[src/rtl/rp_pio_log_pkg.sv]
// Shared types for the RP PIO error log capture controller.
// FSM states, log entry bundle and status bit helpers.
package rp_pio_log_pkg;

  localparam int RP_PIO_STATUS_W = 12;
  localparam logic [2:0] LOG_SEL_IMPSPEC = 3'd4;
  localparam int HDR_DW = 4;

  typedef logic [3:0] err_type_t;

  typedef enum logic [2:0] {
    ST_IDLE,
    ST_HDR0,
    ST_HDR1,
    ST_HDR2,
    ST_HDR3,
    ST_IMP,
    ST_DONE
  } log_fsm_e;

  typedef struct packed {
    err_type_t             err_type;
    logic [HDR_DW*32-1:0]  hdr;
    logic [31:0]           impspec;
  } log_entry_t;

  // Illegal types (12..15) map to no status bit.
  function automatic logic [RP_PIO_STATUS_W-1:0]
    type_onehot(input err_type_t t);
    type_onehot = '0;
    if (t < err_type_t'(RP_PIO_STATUS_W))
      type_onehot[t] = 1'b1;
  endfunction

endpackage

[src/rtl/rp_pio_log_capture_ctrl_arb.sv]
// Round-robin arbiter: lowest requester at or after the pointer.
// Pointer moves past the winner when the grant is taken.
module rp_pio_rr_arbiter #(
  parameter int NUM_REQ = 4,
  parameter int IW      = $clog2(NUM_REQ)
) (
  input  logic               clk,
  input  logic               rst,
  input  logic [NUM_REQ-1:0] req,
  input  logic               advance,
  output logic [NUM_REQ-1:0] grant,
  output logic [IW-1:0]      grant_idx,
  output logic               grant_vld
);

  logic [IW-1:0] ptr;

  // Scan requesters starting at the pointer, wrapping.
  always_comb begin
    logic [31:0] j;
    logic        found;
    grant     = '0;
    grant_idx = '0;
    found     = 1'b0;
    j         = '0;
    for (int i = 0; i < NUM_REQ; i++) begin
      j = (32'(ptr) + 32'(i)) % 32'(NUM_REQ);
      if (!found && req[j[IW-1:0]]) begin
        found               = 1'b1;
        grant[j[IW-1:0]]    = 1'b1;
        grant_idx           = j[IW-1:0];
      end
    end
    grant_vld = |req;
  end

  // Rotate the pointer one past the accepted winner.
  always_ff @(posedge clk or posedge rst) begin
    if (rst) begin
      ptr <= '0;
    end else if (advance && grant_vld) begin
      if (grant_idx == IW'(NUM_REQ-1))
        ptr <= '0;
      else
        ptr <= grant_idx + 1'b1;
    end
  end

endmodule

[src/rtl/rp_pio_log_capture_ctrl.sv]
// RP PIO error log capture: arbitrate, write header/impspec log, own status.
// Optional RP_PIO_LOG_OVERFLOW_EN adds overflow_cnt for unlogged reports.
module rp_pio_log_capture_ctrl
  import rp_pio_log_pkg::*;
#(
  parameter int NUM_REQ         = 4,
  parameter int RP_PIO_LOG_SIZE = 5
) (
  input  logic                       clk,
  input  logic                       rst,
  input  logic [NUM_REQ-1:0]         req_valid,
  output logic [NUM_REQ-1:0]         req_ready,
  input  logic [NUM_REQ*4-1:0]       req_err_type,
  input  logic [NUM_REQ*128-1:0]     req_hdr,
  input  logic [NUM_REQ*32-1:0]      req_impspec,
  output logic                       log_wr_en,
  output logic [2:0]                 log_wr_sel,
  output logic [31:0]                log_wr_data,
  input  logic                       sw_clr_en,
  input  logic [RP_PIO_STATUS_W-1:0] sw_clr_mask,
  output logic [RP_PIO_STATUS_W-1:0] status,
  output logic [3:0]                 first_err_ptr,
  output logic                       first_err_vld,
  output logic                       busy
`ifdef RP_PIO_LOG_OVERFLOW_EN
  ,
  output logic [7:0]                 overflow_cnt
`endif
);

  localparam int IW = $clog2(NUM_REQ);
  localparam bit HAS_IMP = (RP_PIO_LOG_SIZE >= 5);

  log_fsm_e     state, state_n;
  log_entry_t   ent_q, ent_n;
  logic         logged_q;
  logic [NUM_REQ-1:0] grant;
  logic [IW-1:0] gidx;
  logic         gvld;
  logic         take;
  logic         wr_en_n;
  logic [2:0]   wr_sel_n;
  logic [31:0]  wr_data_n;
  logic         done;
  logic         ptr_hit;
  logic [RP_PIO_STATUS_W-1:0] clr_v;
  logic [RP_PIO_STATUS_W-1:0] set_v;

  rp_pio_rr_arbiter #(
    .NUM_REQ (NUM_REQ),
    .IW      (IW)
  ) u_arb (
    .clk       (clk),
    .rst       (rst),
    .req       (req_valid),
    .advance   (take),
    .grant     (grant),
    .grant_idx (gidx),
    .grant_vld (gvld)
  );

  // Gather the winning requester's report.
  always_comb begin
    ent_n.err_type = req_err_type[32'(gidx)*4 +: 4];
    ent_n.hdr      = req_hdr[32'(gidx)*128 +: 128];
    ent_n.impspec  = req_impspec[32'(gidx)*32 +: 32];
  end

  // Next state, grant pulse and next log write beat.
  always_comb begin
    state_n   = state;
    req_ready = '0;
    take      = 1'b0;
    wr_en_n   = 1'b0;
    wr_sel_n  = 3'd0;
    wr_data_n = 32'd0;
    unique case (state)
      ST_IDLE: begin
        if (gvld && !rst) begin
          req_ready = grant;
          take      = 1'b1;
          if (first_err_vld) begin
            state_n = ST_DONE;
          end else begin
            state_n   = ST_HDR0;
            wr_en_n   = 1'b1;
            wr_data_n = ent_n.hdr[31:0];
          end
        end
      end
      ST_HDR0: begin
        state_n   = ST_HDR1;
        wr_en_n   = 1'b1;
        wr_sel_n  = 3'd1;
        wr_data_n = ent_q.hdr[63:32];
      end
      ST_HDR1: begin
        state_n   = ST_HDR2;
        wr_en_n   = 1'b1;
        wr_sel_n  = 3'd2;
        wr_data_n = ent_q.hdr[95:64];
      end
      ST_HDR2: begin
        state_n   = ST_HDR3;
        wr_en_n   = 1'b1;
        wr_sel_n  = 3'd3;
        wr_data_n = ent_q.hdr[127:96];
      end
      ST_HDR3: begin
        if (HAS_IMP) begin
          state_n   = ST_IMP;
          wr_en_n   = 1'b1;
          wr_sel_n  = LOG_SEL_IMPSPEC;
          wr_data_n = ent_q.impspec;
        end else begin
          state_n = ST_DONE;
        end
      end
      ST_IMP:  state_n = ST_DONE;
      ST_DONE: state_n = ST_IDLE;
      default: state_n = ST_IDLE;
    endcase
  end

  // FSM state register.
  always_ff @(posedge clk or posedge rst) begin
    if (rst) state <= ST_IDLE;
    else     state <= state_n;
  end

  // Hold the granted report; logged is decided at grant time.
  always_ff @(posedge clk or posedge rst) begin
    if (rst) begin
      ent_q    <= '0;
      logged_q <= 1'b0;
    end else if (take) begin
      ent_q    <= ent_n;
      logged_q <= ~first_err_vld;
    end
  end

  // Registered log write port.
  always_ff @(posedge clk or posedge rst) begin
    if (rst) begin
      log_wr_en   <= 1'b0;
      log_wr_sel  <= 3'd0;
      log_wr_data <= 32'd0;
    end else begin
      log_wr_en   <= wr_en_n;
      log_wr_sel  <= wr_sel_n;
      log_wr_data <= wr_data_n;
    end
  end

  assign done    = (state == ST_DONE);
  assign clr_v   = sw_clr_en ? sw_clr_mask : '0;
  assign set_v   = done ? type_onehot(ent_q.err_type) : '0;
  assign ptr_hit = sw_clr_en && first_err_vld &&
                   (first_err_ptr < 4'd12) &&
                   sw_clr_mask[first_err_ptr];

  // RW1C status; a same-cycle DONE set beats the clear.
  always_ff @(posedge clk or posedge rst) begin
    if (rst) status <= '0;
    else     status <= (status & ~clr_v) | set_v;
  end

  // First-error pointer: a logged DONE re-arms it over any clear.
  always_ff @(posedge clk or posedge rst) begin
    if (rst) begin
      first_err_ptr <= 4'd0;
      first_err_vld <= 1'b0;
    end else if (done && logged_q) begin
      first_err_ptr <= ent_q.err_type;
      first_err_vld <= 1'b1;
    end else if (ptr_hit) begin
      first_err_vld <= 1'b0;
    end
  end

`ifdef RP_PIO_LOG_OVERFLOW_EN
  // Count dropped reports; unlocking the log restarts the count.
  always_ff @(posedge clk or posedge rst) begin
    if (rst) begin
      overflow_cnt <= 8'd0;
    end else if (ptr_hit) begin
      overflow_cnt <= 8'd0;
    end else if (done && !logged_q &&
                 overflow_cnt != 8'hFF) begin
      overflow_cnt <= overflow_cnt + 8'd1;
    end
  end
`endif

  assign busy = (state != ST_IDLE);

endmodule
[config.mk]
export PLATFORM = ihp-sg13g2
export DESIGN_NAME = rp_pio_log_capture_ctrl
export DESIGN_NICKNAME = d
export VERILOG_FILES = /design/src/rtl/rp_pio_log_pkg.sv /design/src/rtl/rp_pio_log_capture_ctrl_arb.sv /design/src/rtl/rp_pio_log_capture_ctrl.sv
export SDC_FILE = /design/constraint.sdc
export NUM_CORES = 1
export LEC_CHECK = 0
export BUFFER_PORTS_ARGS = -buffer_cell sg13g2_buf_4
export CAP_MARGIN = 20
export CORE_MARGIN = 24
export CORE_UTILIZATION = 47
export DETAILED_ROUTE_END_ITERATION = 16
export GPL_ROUTABILITY_DRIVEN = 0
export GPL_TIMING_DRIVEN = 0
export PLACE_DENSITY_LB_ADDON = 0.25
export SKIP_CTS_REPAIR_TIMING = 1
export SLEW_MARGIN = 10
export SYNTH_ARGS = -nofsm -noshare
export SYNTH_HDL_FRONTEND = slang
export SYNTH_SLANG_ARGS = --single-unit
[constraint.sdc]
create_clock -name clk -period 7.77 [get_ports clk]
set_input_delay 0.3885 -clock clk [delete_from_list [all_inputs] [get_ports clk]]
set_output_delay 0.3885 -clock clk [all_outputs]
set_load 0.02 [all_outputs]
After elaboration in Yosys (flattened, before gate mapping)
Cells that the tools add are included.
{ "totals": {"ff_bits": 223, "latch_bits": 0, "ram_bits": 0, "mem_bits_ro": 0, "input_bits": 675, "out_inout_bits": 58, "wordCells": 121, "n_memories": 0} }
{ "op_classes": {"n_addsub": 4, "n_mul": 0, "n_div": 0, "magnitude_cmp": 13, "n_eq_ne": 8, "shift": 3, "n_mux": 51, "bitwise_logic": 7, "n_reduce_logical": 23} }
{ "op_table": {"columns": ["operator", "n"], "rows": [
  ["variable part select 512 x 10 -> 128 bit", 1],
  ["case mux 32 bit (5 select lines)", 1],
  ["variable part select 128 x 8 -> 32 bit", 1],
  ["two-way mux 32 bit", 2],
  ["two-way mux 12 bit", 3],
  ["two-way mux 4 bit", 6],
  ["two-way mux 1 bit", 19],
  ["case mux 3 bit (6 select lines)", 1],
  ["variable part select 16 x 5 -> 4 bit", 1],
  ["logical AND 1 bit", 14],
  ["bitwise AND 12 bit", 1],
  ["less-than comparator 2 x 3 -> 1 bit, second input constant", 4],
  ["inverter 12 bit", 1],
  ["OR 12 bit", 1],
  ["OR 4 bit", 3],
  ["case mux 3 bit (4 select lines)", 1],
  ["less-than comparator 4 x 5 -> 1 bit, second input constant", 2],
  ["two-way mux 2 bit", 5],
  ["equality test 3 bit, second input constant", 3],
  ["binary-select mux 1 bit (select 2 bit)", 4],
  ["demux 1 bit (select 2 bit)", 4],
  [">= comparator 2 x 1 -> 1 bit, second input constant", 4],
  ["less-than comparator 4 bit, second input constant", 2],
  ["OR reduction 4 bit", 2],
  ["16 further kinds", 23]
]} }

Logic depth before layout (Yosys ltp)
Gate-level depths: netlist of run 1.
{ "depth": {"depth_word": 16, "mapped_depth": 11, "mapped_depth_nobuf": 5} }

Modules after synthesis
A second synthesis of run 1 with hierarchy kept.
{ "unflattened": {"cells_unflattened": 870, "hier_area_um2": 22363.0} }
{ "by_module_without_submodules": {"columns": ["mod", "instances", "cells_per_inst", "area_per_inst_um2", "seq_area_each_um2"], "rows": [
  ["rp_pio_log_capture_ctrl", 1, 827, 21889.5, 9258.9],
  ["rp_pio_rr_arbiter", 1, 43, 473.5, 98.0]
]} }

Worst setup path after synthesis of run 1
OpenSTA, ideal clock, no wires.
{ "synth_path": {"path_type": "in2out", "startpoint": "input port req_valid[2]", "endpoint": "output port req_ready[3]", "arrival_ns": 1.319, "t_required_ns": 7.382, "slack_ns": 6.063, "path_stages": 10, "n_path_buf": 6, "cell_sequence": "buf_8 -> or2_1 -> buf_2 -> and3_1 -> buf_4 -> nand3_1 -> buf_8 -> buf_16 -> buf_8 -> nor2_1"} }
{ "synth_between": {"elab_chain_cells": 14, "elab_cells_between_ends": 28, "classes_between": "mux: 17; bitwise: 3; reduce/logical: 8"} }
{ "synth_rtl": {"columns": ["item", "line", "rtl"], "rows": [
  ["start: declaration", "rp_pio_log_capture_ctrl.sv:11", "input logic [NUM_REQ-1:0] req_valid,"],
  ["binary-select mux 1 bit (select 2 bit)", "rp_pio_log_capture_ctrl_arb.sv:28", "if (!found && req[j[IW-1:0]]) begin"],
  ["two-way mux 1 bit (implied by the code)", "rp_pio_log_capture_ctrl_arb.sv:28", null],
  ["two-way mux 1 bit", "rp_pio_log_capture_ctrl_arb.sv:28", null],
  ["logical NOT 1 bit", "rp_pio_log_capture_ctrl_arb.sv:28", null],
  ["logical AND 1 bit", "rp_pio_log_capture_ctrl_arb.sv:28", null],
  ["two-way mux 1 bit", "rp_pio_log_capture_ctrl_arb.sv:28", null],
  ["logical NOT 1 bit", "rp_pio_log_capture_ctrl_arb.sv:28", null],
  ["logical AND 1 bit", "rp_pio_log_capture_ctrl_arb.sv:28", null],
  ["two-way mux 1 bit", "rp_pio_log_capture_ctrl_arb.sv:28", null],
  ["logical NOT 1 bit", "rp_pio_log_capture_ctrl_arb.sv:28", null],
  ["logical AND 1 bit", "rp_pio_log_capture_ctrl_arb.sv:28", null],
  ["two-way mux 4 bit", "rp_pio_log_capture_ctrl_arb.sv:28", null],
  ["two-way mux 4 bit (*)", "rp_pio_log_capture_ctrl.sv:79", "if (gvld && !rst) begin"],
  ["two-way mux 4 bit (*)", "rp_pio_log_capture_ctrl.sv:77", "unique case (state)"],
  ["end: declaration", "rp_pio_log_capture_ctrl.sv:12", "output logic [NUM_REQ-1:0] req_ready,"]
]} }
Every way passes the cells marked *; elsewhere a longest branch is shown, timed or not. The select of a mux whose other input is x is not followed.

Final worst setup path of run 1
{ "layout_path": {"startpoint": "register u_arb.ptr[0]", "endpoint": "output port req_ready[3]"} }
{ "layout_between": {"elab_chain_cells": 14, "elab_cells_between_ends": 49, "classes_between": "add/sub: 3; order compare: 8; mux: 25; bitwise: 3; reduce/logical: 10"} }
{ "layout_rtl": {"columns": ["item", "line", "rtl"], "rows": [
  ["start: declaration", "rp_pio_log_capture_ctrl_arb.sv:16", "logic [IW-1:0] ptr;"],
  ["start signal: assignment", "rp_pio_log_capture_ctrl_arb.sv:45", "ptr <= grant_idx + 1'b1;"],
  ["branches (longest 11 deep; another with less-than comparator 2 x 3 -> 1 bit)", null, null],
  ["two-way mux 4 bit (*)", "rp_pio_log_capture_ctrl_arb.sv:28", null],
  ["two-way mux 4 bit (*)", "rp_pio_log_capture_ctrl.sv:79", null],
  ["two-way mux 4 bit (*)", "rp_pio_log_capture_ctrl.sv:77", null]
]} }
Every way passes the cells marked *. The select of a mux whose other input is x is not followed.

==> metrics.txt, run 1 <==
DRC 0; initial antenna violation count 0; Crit path required time 7380 ps; Worst-Margin Slew 698.6 ps; worst reg2reg path depth 13; DRT iter0 DRCs 1,625; die area 93,180 um^2; Slew Viols, Final 0; gr ovfl total 0; DIE WIDTH 305.3 um; r2r startpoint u_arb.ptr[1]$_DFFE_PP0P_; Max-Cap Viols 0; RR Endpoint ent_q[119]$_DFFE_PP0P_; routed vias/inst 6.418; largest area contributor in the netlist dfrbpq_1; fraction of layout cells with a size suffix above 1 0.3309; Cell Area, Synth 31,100 um^2; Syn Nets 2,950; RSZ-0062 raised after global routing false; flops & latches, synth 191; register area share after synthesis 0.3008; dpl hpwl 114.6 mm; wire per inst 39.88 um; worst skew pair latency 390 ps; Worst Path Max Fanout 8; top post-synthesis cells by area dfrbpq_1, or3_1, o21ai_1; CTS max path bufs 3; Port Buf Inserts 726; routed wire length 131.4 mm; row count 67; root buf cell buf_8; ANT cells 0; fin crit share 0.3881; share of the synthesized area in the top cell type 0.3008; vias in the first global route 20,677; fin util 0.6906; Post-Synthesis Cells 2,275; Max Freq 0.3316 GHz; CP arrival 2630 ps; Area Overhead vs Synth 44.40%; Final Skew 10.78 ps; Total Routing Usage GR 0.1786; largest net degree at the start of global routing 17; first-pass GRT wire length 179.8 mm; R2R setup slack 5260 ps; Clk pin slew, worst setup/hold paths 30 ps; Critical Path Start u_arb.ptr[0]$_DFFE_PP0P_; TNS Setup 0 ps; Rel. slew slack 0.7214; Clock Sinks 191; max-fanout violation count 1; initial core utilization 0.4783; TritonCTS buffer count 49; H-tree depth 5; NumNets Final 3,970; synth unique cells 29; CP endpoint req_ready[3]; Mean Syn Cell Area 13.67 um^2; failing checks max-fanout violations; Crit Path Class flip-flop to output port; final std cells w/o fill 3,294; I/O Pins 733; core box area 65,040 um^2; TritonCTS clock tree built; worst vdd ir 0.002350 V; Leak 1661 nW; Final Hold Fails 0; Setup crit start kind flip-flop; number of instances in the placed design 3,242; n_taps 0; status complete, but fails checks; detailed-route via count 21,140; Finish-stage setup viols 0; Die Ht 305.3 um; post-route ant nets 0; CP endpoint kind output port; hold_ws 244.8 ps; Worst Hold Class input pin to flip-flop; min Tclk post-route 3016 ps; PwrDens 127.5 nW/um^2; yosys warns 1; DRT Pass-1 Iters 5
==> where the power goes <==
part / total (W) / internal, W / switching [W]
Clock: 0.000953 / 0.000613 / 0.000340
Combinational: 0.00269 / 0.00125 / 0.00144
Sequential: 0.00208 / 0.00190 / 0.000175
==> final cells by class <==
type                    instances  area, um^2
plain buffers                 245        3415
clock buffers                  49        1504
clock inverters                 1       5.443
fillers                      3198       20120
inverters                     308        1677
multi-input cells            1531       16660
flip-flops and latches        191        9357
repair buffers                969       12300
==> sequential cells by signal (all words and copies together), names as in the netlist <==
signal         count
status            12
state              3
log_wr_en          1
first_err_vld      1
log_wr_sel         3
log_wr_data       32
first_err_ptr      4
logged_q           1
u_arb.ptr          2
ent_q            132
==> cells by family after synthesis <==
group | after synthesis | synth area share
mux | 41 | 0.02584
buf+inv | 553 | 0.1637
simple gates | 735 | 0.2594
flops | 191 | 0.3008
compound gates | 755 | 0.2502
==> worst max-delay path, cell delays in order (launching register included) <==
cell and delay [ps]:
dfrbpq_1 200, buf_8 90, buf_1 130, mux2_1 150, o21ai_1 120, buf_4 160, buf_8 90, buf_1 330
buf_8 180, buf_1 180, buf_4 150, buf_1 170, or2_1 150, nor2_1 50, buf_4 90
==> placed cells by master, fill, tap and decap left out <==
cell type	count
nand2b_1	7
buf_16	29
nand2_1	43
and2_1	118
a21oi_2	114
dfrbpq_1	191
o21ai_1	347
buf_4	762
nor4_2	2
nand3b_1	4
nor2_1	43
a21o_1	69
nor3_2	1
buf_8	75
nor4_1	1
nor2b_1	7
nand4_1	1
buf_1	290
nor3_1	4
a21oi_1	190
inv_1	309
mux4_1	3
and3_1	33
buf_2	107
nand3_1	85
or3_1	382
or2_1	4
mux2_1	38
a22oi_1	35
==> cells in the mapped netlist (all sizes together) <==
master	count
and2	118
a21o	69
o21ai	347
or3	382
nand4	1
dfrbpq	191
mux2	38
a22oi	35
nor3	5
nor2b	7
nand2	43
a21oi	304
inv	308
mux4	3
nand3	85
or2	4
and3	33
buf	245
nor4	3
nand2b	7
nand3b	4
nor2	43
==> routing by layer <==
layer   vias up  track usage  wire, um
Metal5        -            0       187
Metal4       27      0.02078     10310
Metal3     1191       0.2996     61940
Metal2     9981       0.4059     58930
Metal1     9941            -         -
==> per-stage QoR <==
stage / setup slack (ps) / total power [W] / instance area [um^2]
after floorplan: 3833 / 0.003627 / 31100
after CTS: 4771 / 0.005666 / 44900
after global placement: 2432 / 0.004507 / 41640
after detailed placement: 5032 / 0.004714 / 43390
after global routing: 4574 / 0.005973 / 44920
final: 4754 / 0.005726 / 44920
==> how the worst min path moves through the flow <==
| stage | startpoint | endpoint | slack (ps) | cells past startpoint |
|---|---|---|---|---|
| 2_1_floorplan | ent_q[67]$_DFFE_PP0P_ | ent_q[67]$_DFFE_PP0P_ | 290 | 2 |
| 3_3_place_gp | status[10]$_DFF_PP0_ | status[10]$_DFF_PP0_ | 280 | 2 |
| 3_5_place_dp | status[4]$_DFF_PP0_ | status[4]$_DFF_PP0_ | 280 | 2 |
| 4_1_cts | sw_clr_mask[10] | status[10]$_DFF_PP0_ | 210 | 4 |
| 5_1_grt | sw_clr_mask[9] | status[9]$_DFF_PP0_ | 210 | 4 |
| 6_report | sw_clr_mask[10] | status[10]$_DFF_PP0_ | 240 | 4 |
Power figures use the tool's default switching activity.
==> inputs of run 2 (changes only) <==
Clock period 7.77 ns to 2.5 ns, I/O delays scaled along.
==> run 2 against run 1 <==
The run still ends with max-fanout violations unresolved. Final cell count increased by 0.43%. Critical path depth unchanged. Die area unchanged. Power increased to 3.1 times the previous value. Combinational power increased to 3.1 times the previous value. Register-to-register slack got worse by 5100 ps. Sequential share of layout area decreased by 0.12 points. Critical path type unchanged. Critical endpoint unchanged. Largest power group unchanged. Highest routed layer unchanged.
==> metrics.txt, run 2 (same netlist as run 1, synthesis figures left out) <==
max reg flops 132 (unchanged); switch share 0.3430 (+0.001896); worst skew pair latency 380 ps (about the same); Clk pin slew, worst setup/hold paths 30 ps (about the same); routed wire length 132.9 mm (+1.1%); Leak 1651 nW (-0.60%); final std cells w/o fill 3,308 (+0.43%); DRT Pass-1 Iters 4 (-1); Total Routing Usage GR 0.1792 (+0.0006082); hold depth 4 (unchanged); ANT cells 0 (unchanged); Hold Path End ent_q[116]$_DFFE_PP0P_; post-route ant nets 0 (unchanged); min Tclk post-route 2404 ps; detailed-route via count 21,375 (+1.1%); biggest regs ent_q: 132 flops, log_wr_data: 32 flops, status: 12 flops; Setup crit start kind flip-flop; Int Power 0.01173 W (+210%); root buf cell buf_8; RSZ-0062 raised after global routing false; initial antenna violation count 0 (unchanged); most common cell after layout, fill and taps aside buf_4; DIE WIDTH 305.3 um (unchanged); Finish-stage setup viols 0 (unchanged); CP arrival 2280 ps (-350 ps); worst vdd ir 0.01129 V (+380%); Flop pwr share 0.361 (-0.002); Crit Path Class flip-flop to output port; R2R setup slack 210 ps (-5050 ps); DRC 0 (unchanged); die area 93,180 um^2 (unchanged); clock power share 0.167 (about the same); fin crit share 0.9614; CP endpoint kind output port; CTS max path bufs 3 (unchanged); Port Buf Inserts 726 (unchanged); sw power 0.006126 W (+210%); Max-Cap Viols 0 (unchanged); combinational fraction of design power 0.472 (+0.002); wire per inst 40.16 um (+0.71%); Biggest register ent_q; Slew Viols, Final 0 (unchanged); failing checks max-fanout violations; NumNets Final 3,984 (+0.35%); Final Hold Fails 0 (unchanged); Worst-Margin Slew 479.8 ps (-218.7 ps); routed vias/inst 6.462 (+0.68%); number of instances in the placed design 3,241 (-0.031%); Area Overhead vs Synth 45.27%; Final Skew 8.654 ps (-2.121 ps); first-pass GRT wire length 180.0 mm (+0.13%); RR Endpoint ent_q[65]$_DFFE_PP0P_; max-fanout violation count 1 (unchanged); Rel. slew slack 0.8086 (+0.08723); Die Ht 305.3 um (unchanged); status complete, but fails checks; Worst Hold Class input pin to flip-flop; I/O Pins 733 (unchanged); H-tree depth 5 (unchanged); fraction of layout cells with a size suffix above 1 0.3322 (+0.001320); min-delay src req_hdr[84]; largest net degree at the start of global routing 17 (unchanged); initial core utilization 0.4783 (unchanged); Clock Sinks 191 (unchanged); vias in the first global route 20,741 (+0.31%); TritonCTS buffer count 49 (unchanged); Max Freq 0.4161 GHz; Crit path required time 2380 ps (-5000 ps); row count 67 (unchanged); core box area 65,040 um^2 (unchanged); n_taps 0 (unchanged); dpl hpwl 115.3 mm (+0.62%); Worst Path Max Fanout 8 (unchanged); r2r startpoint u_arb.ptr[1]$_DFFE_PP0P_; worst reg2reg path depth 13 (unchanged); gr ovfl total 0 (unchanged); Fill cells 3,183 (-0.47%); DRT iter0 DRCs 1,708 (+5.1%); PwrDens 395.2 nW/um^2 (+210%); leading cell types in the layout, fill and taps excluded buf_4, or3_1, o21ai_1; fin util 0.6948 (+0.004157); TritonCTS clock tree built
[run 2: changes by cell type in the layout (fill, tap and decap cells not counted), sizes merged]
cell         change
dlygate4sd3     +15
buf              -1
[run 2: per-layer routing]
metal | track usage | wire, um | vias up
Metal5 | 0 | 255 | -
Metal4 | 0.02416 | 11450 | 34
Metal3 | 0.3002 | 61970 | 1230
Metal2 | 0.4045 | 59180 | 10151
Metal1 | - | - | 9960
[run 2: final cells by class]
class                           count  area [um^2]  share of cell area
Timing Repair Buffer              983        12570              0.2782
Multi-Input combinational cell   1531        16660              0.3686
Clock buffer                       49         1504             0.03329
Clock inverter                      1        5.443           0.0001205
Sequential cell                   191         9357              0.2071
Inverter                          308         1678             0.03714
Buffer                            245         3415             0.07557
[run 2: how the worst max path moves through the flow]
stage	from	end	slack (ps)	cells after the start
after floorplan	rst	ent_q[0]$_DFFE_PP0P_	410	2
after global placement	rst	ent_q[74]$_DFFE_PP0P_	-330	2
after detailed placement	u_arb.ptr[1]$_DFFE_PP0P_	ent_q[110]$_DFFE_PP0P_	-10	13
after CTS	u_arb.ptr[1]$_DFFE_PP0P_	req_ready[3]	-260	13
after global routing	u_arb.ptr[0]$_DFFE_PP0P_	req_ready[3]	10	14
final	u_arb.ptr[0]$_DFFE_PP0P_	req_ready[3]	100	14
[run 2: per-stage QoR]
step | area [um^2] | TNS (ps) | setup WS, ps | hold WS [ps] | total power, W
2_1_floorplan | 31110 | 0 | 411.6 | 267.3 | 0.01124
3_3_place_gp | 41640 | -51370 | -334.6 | 276.5 | 0.01397
3_5_place_dp | 43390 | -24.39 | -12.41 | 278.9 | 0.01467
4_1_cts | 44900 | -3767 | -261.0 | -57.85 | 0.01764
5_1_grt | 45190 | 0 | 13.96 | 6.226 | 0.01859
6_report | 45190 | 0 | 96.46 | 31.97 | 0.01786
[run 2: worst max-delay path, stage by stage (launching register included)]
cell and delay (ps):
dfrbpq_1 210, buf_8 90, buf_1 130, mux2_1 160, o21ai_1 120, buf_4 160, buf_8 90, buf_4 150
buf_8 100, buf_2 120, buf_4 120, buf_2 130, or2_1 140, nor2_1 60, buf_4 100
[run 2: power by group through the flow]
stage / sequential, W / clock, W / combinational [W]
floorplan: 0.00636 / 0 / 0.00488
global placement: 0.00649 / 0 / 0.00748
detailed placement: 0.00648 / 0 / 0.00819
CTS: 0.00645 / 0.00295 / 0.00824
global route: 0.00654 / 0.00308 / 0.00897
finish: 0.00645 / 0.00298 / 0.00842
==> inputs of run 3 (changes only) <==
Settings changed: CORE_UTILIZATION 47 to 48.
==> run 3 against run 2 <==
Non-clock buffer count up 2. Largest cell class unchanged. Global-route usage up 0.25 points. The flow still finishes with violations (max-fanout violations). Maximum frequency is 1.6% higher.
==> metrics.txt, run 3 (same netlist as run 1, synthesis figures left out) <==
status complete, but fails checks; failing checks max-fanout violations; fin crit share 0.9465 (-0.01495); post-route ant nets 0 (unchanged); gr ovfl total 0 (unchanged); worst reg2reg path depth 13 (unchanged); Max Freq 0.4226 GHz (+1.6%); WL Metal3 62.71 mm (+1.2%); Finish-stage setup viols 0 (unchanged); Slew Viols, Final 0 (unchanged); TritonCTS clock tree built; core box area 63,470 um^2 (-2.4%); worst skew pair latency 380 ps (about the same); max reg flops 132 (unchanged); Biggest register ent_q; detailed-route via count 21,468 (+0.44%); number of instances in the placed design 3,242 (+0.031%); leading cell types in the layout, fill and taps excluded buf_4, or3_1, o21ai_1; Setup crit start kind flip-flop; RR Endpoint ent_q[65]$_DFFE_PP0P_; clock power share 0.167 (about the same); largest net degree at the start of global routing 17 (unchanged); biggest regs ent_q: 132 flops, log_wr_data: 32 flops, status: 12 flops; Register Area 9357 um^2 (unchanged); CTS max path bufs 3 (unchanged); min-delay src req_hdr[35]; vias in the first global route 20,833 (+0.44%); Worst-Margin Slew 511.4 ps (+31.56 ps); DRT Pass-1 Iters 5 (+1); CP arrival 2240 ps (-40 ps); switch share 0.3423 (-0.0007257); final std cells w/o fill 3,310 (+0.060%); Int Power 0.01173 W (about the same); R2R setup slack 260 ps (+50 ps); TritonCTS buffer count 49 (unchanged); Clk pin slew, worst setup/hold paths 30 ps (about the same); routed wire length 132.8 mm (about the same); area of the multi-input gates 16,660 um^2 (unchanged); H-tree depth 5 (unchanged); DIE WIDTH 302.6 um (-0.88%); sw power 0.006108 W (-0.28%); CP endpoint kind output port; Flop pwr share 0.363 (+0.002); Worst Path Max Fanout 8 (unchanged); first-pass GRT wire length 181.7 mm (+0.94%); I/O Pins 733 (unchanged); worst vdd ir 0.01534 V (+36%); hold_ws 28.49 ps (-3.478 ps); min Tclk post-route 2366 ps (-37.38 ps); n_taps 0 (unchanged); hold depth 4 (unchanged); Total Routing Usage GR 0.1817 (+0.002545); Port Buf Inserts 726 (unchanged); NumNets Final 3,986 (+0.050%); die area 91,540 um^2 (-1.8%); fraction of layout cells with a size suffix above 1 0.3323 (about the same); initial antenna violation count 0 (unchanged); ANT cells 0 (unchanged); wire per inst 40.12 um (-0.10%); RSZ-0062 raised after global routing true; dpl hpwl 114.9 mm (-0.28%); row count 66 (-1.5%); Metal2 WL 58.53 mm (-1.1%); Clock Sinks 191 (unchanged); Hold Path End ent_q[67]$_DFFE_PP0P_; DRT iter0 DRCs 1,714 (+0.35%); Area Overhead vs Synth 45.34% (about the same); DRC 0 (unchanged); Crit Path Class flip-flop to output port; r2r startpoint u_arb.ptr[1]$_DFFE_PP0P_; Rel. slew slack 0.7960 (-0.01259); Leak 1553 nW (-5.9%); combinational fraction of design power 0.471 (about the same); Fill cells 3,052 (-4.1%); Die Ht 302.6 um (-0.88%); max-fanout violation count 1 (unchanged); Crit path required time 2380 ps (about the same); routed vias/inst 6.486 (+0.37%); root buf cell buf_8; DR WL Metal4 11.18 mm (-2.4%); most common cell after layout, fill and taps aside buf_4; initial core utilization 0.4901 (+0.01183); Max-Cap Viols 0 (unchanged); Worst Hold Class input pin to flip-flop; Final Hold Fails 0 (unchanged); Final Skew 6.533 ps (-2.121 ps); PwrDens 394.7 nW/um^2 (-0.12%)
==> run 3: power by group through the flow <==
stage               clock network [W]  registers, W  logic (W)
floorplan                           0       0.00636    0.00488
global placement                    0       0.00649    0.00743
detailed placement                  0       0.00648    0.00818
CTS                           0.00295       0.00646    0.00823
global route                  0.00309       0.00655    0.00896
finish                        0.00297       0.00647    0.00840
==> run 3: final cells by class <==
| cell class | instances | area share |
|---|---|---|
| Multi-Input combinational cell | 1531 | 0.3685 |
| Timing Repair Buffer | 985 | 0.2785 |
| Sequential cell | 191 | 0.2070 |
| Buffer | 245 | 0.07554 |
| Inverter | 308 | 0.03713 |
| Clock buffer | 49 | 0.03327 |
| Clock inverter | 1 | 0.0001204 |
==> run 3: worst max path at each step <==
| stage | from | to | slack [ps] | cells after the start |
|---|---|---|---|---|
| floorplan | rst | ent_q[0]$_DFFE_PP0P_ | 410 | 2 |
| global placement | rst | ent_q[73]$_DFFE_PP0P_ | -310 | 2 |
| detailed placement | u_arb.ptr[1]$_DFFE_PP0P_ | ent_q[65]$_DFFE_PP0P_ | -100 | 13 |
| CTS | u_arb.ptr[0]$_DFFE_PP0P_ | req_ready[3] | -290 | 14 |
| global route | u_arb.ptr[0]$_DFFE_PP0P_ | req_ready[3] | -20 | 14 |
| finish | u_arb.ptr[1]$_DFFE_PP0P_ | req_ready[3] | 130 | 14 |
==> run 3: metrics by stage <==
stage	worst slack (ps)	TNS, ps	power (W)	cell area [um^2]	utilization
floorplan	411.6	0	0.01124	31110	-
global placement	-312.0	-46150	0.01391	41640	0.6561
detailed placement	-101.8	-3423	0.01466	43390	0.6837
CTS	-288.2	-5380	0.01763	44900	0.7075
global route	-15.39	-15.39	0.01860	45210	0.7123
finish	133.8	0	0.01784	45210	0.7123
==> run 3: metal layers <==
layer | vias up | GRT usage | share of wire
Metal3 | 1306 | 0.3105 | 0.47
Metal5 | - | 0.0003697 | 0.0030
Metal1 | 9984 | - | -
Metal2 | 10143 | 0.4053 | 0.44
Metal4 | 35 | 0.02120 | 0.084
==> run 3: worst max-delay path, cell delays in order (launching register included) <==
cell      delay (ps)
dfrbpq_1         210
buf_8            100
buf_2            110
nand2b_1          90
a21oi_1          120
buf_8            110
buf_8             80
buf_2            190
buf_4            160
buf_2            130
buf_4            120
buf_2            130
or2_1            140
nor2_1            50
buf_4             90
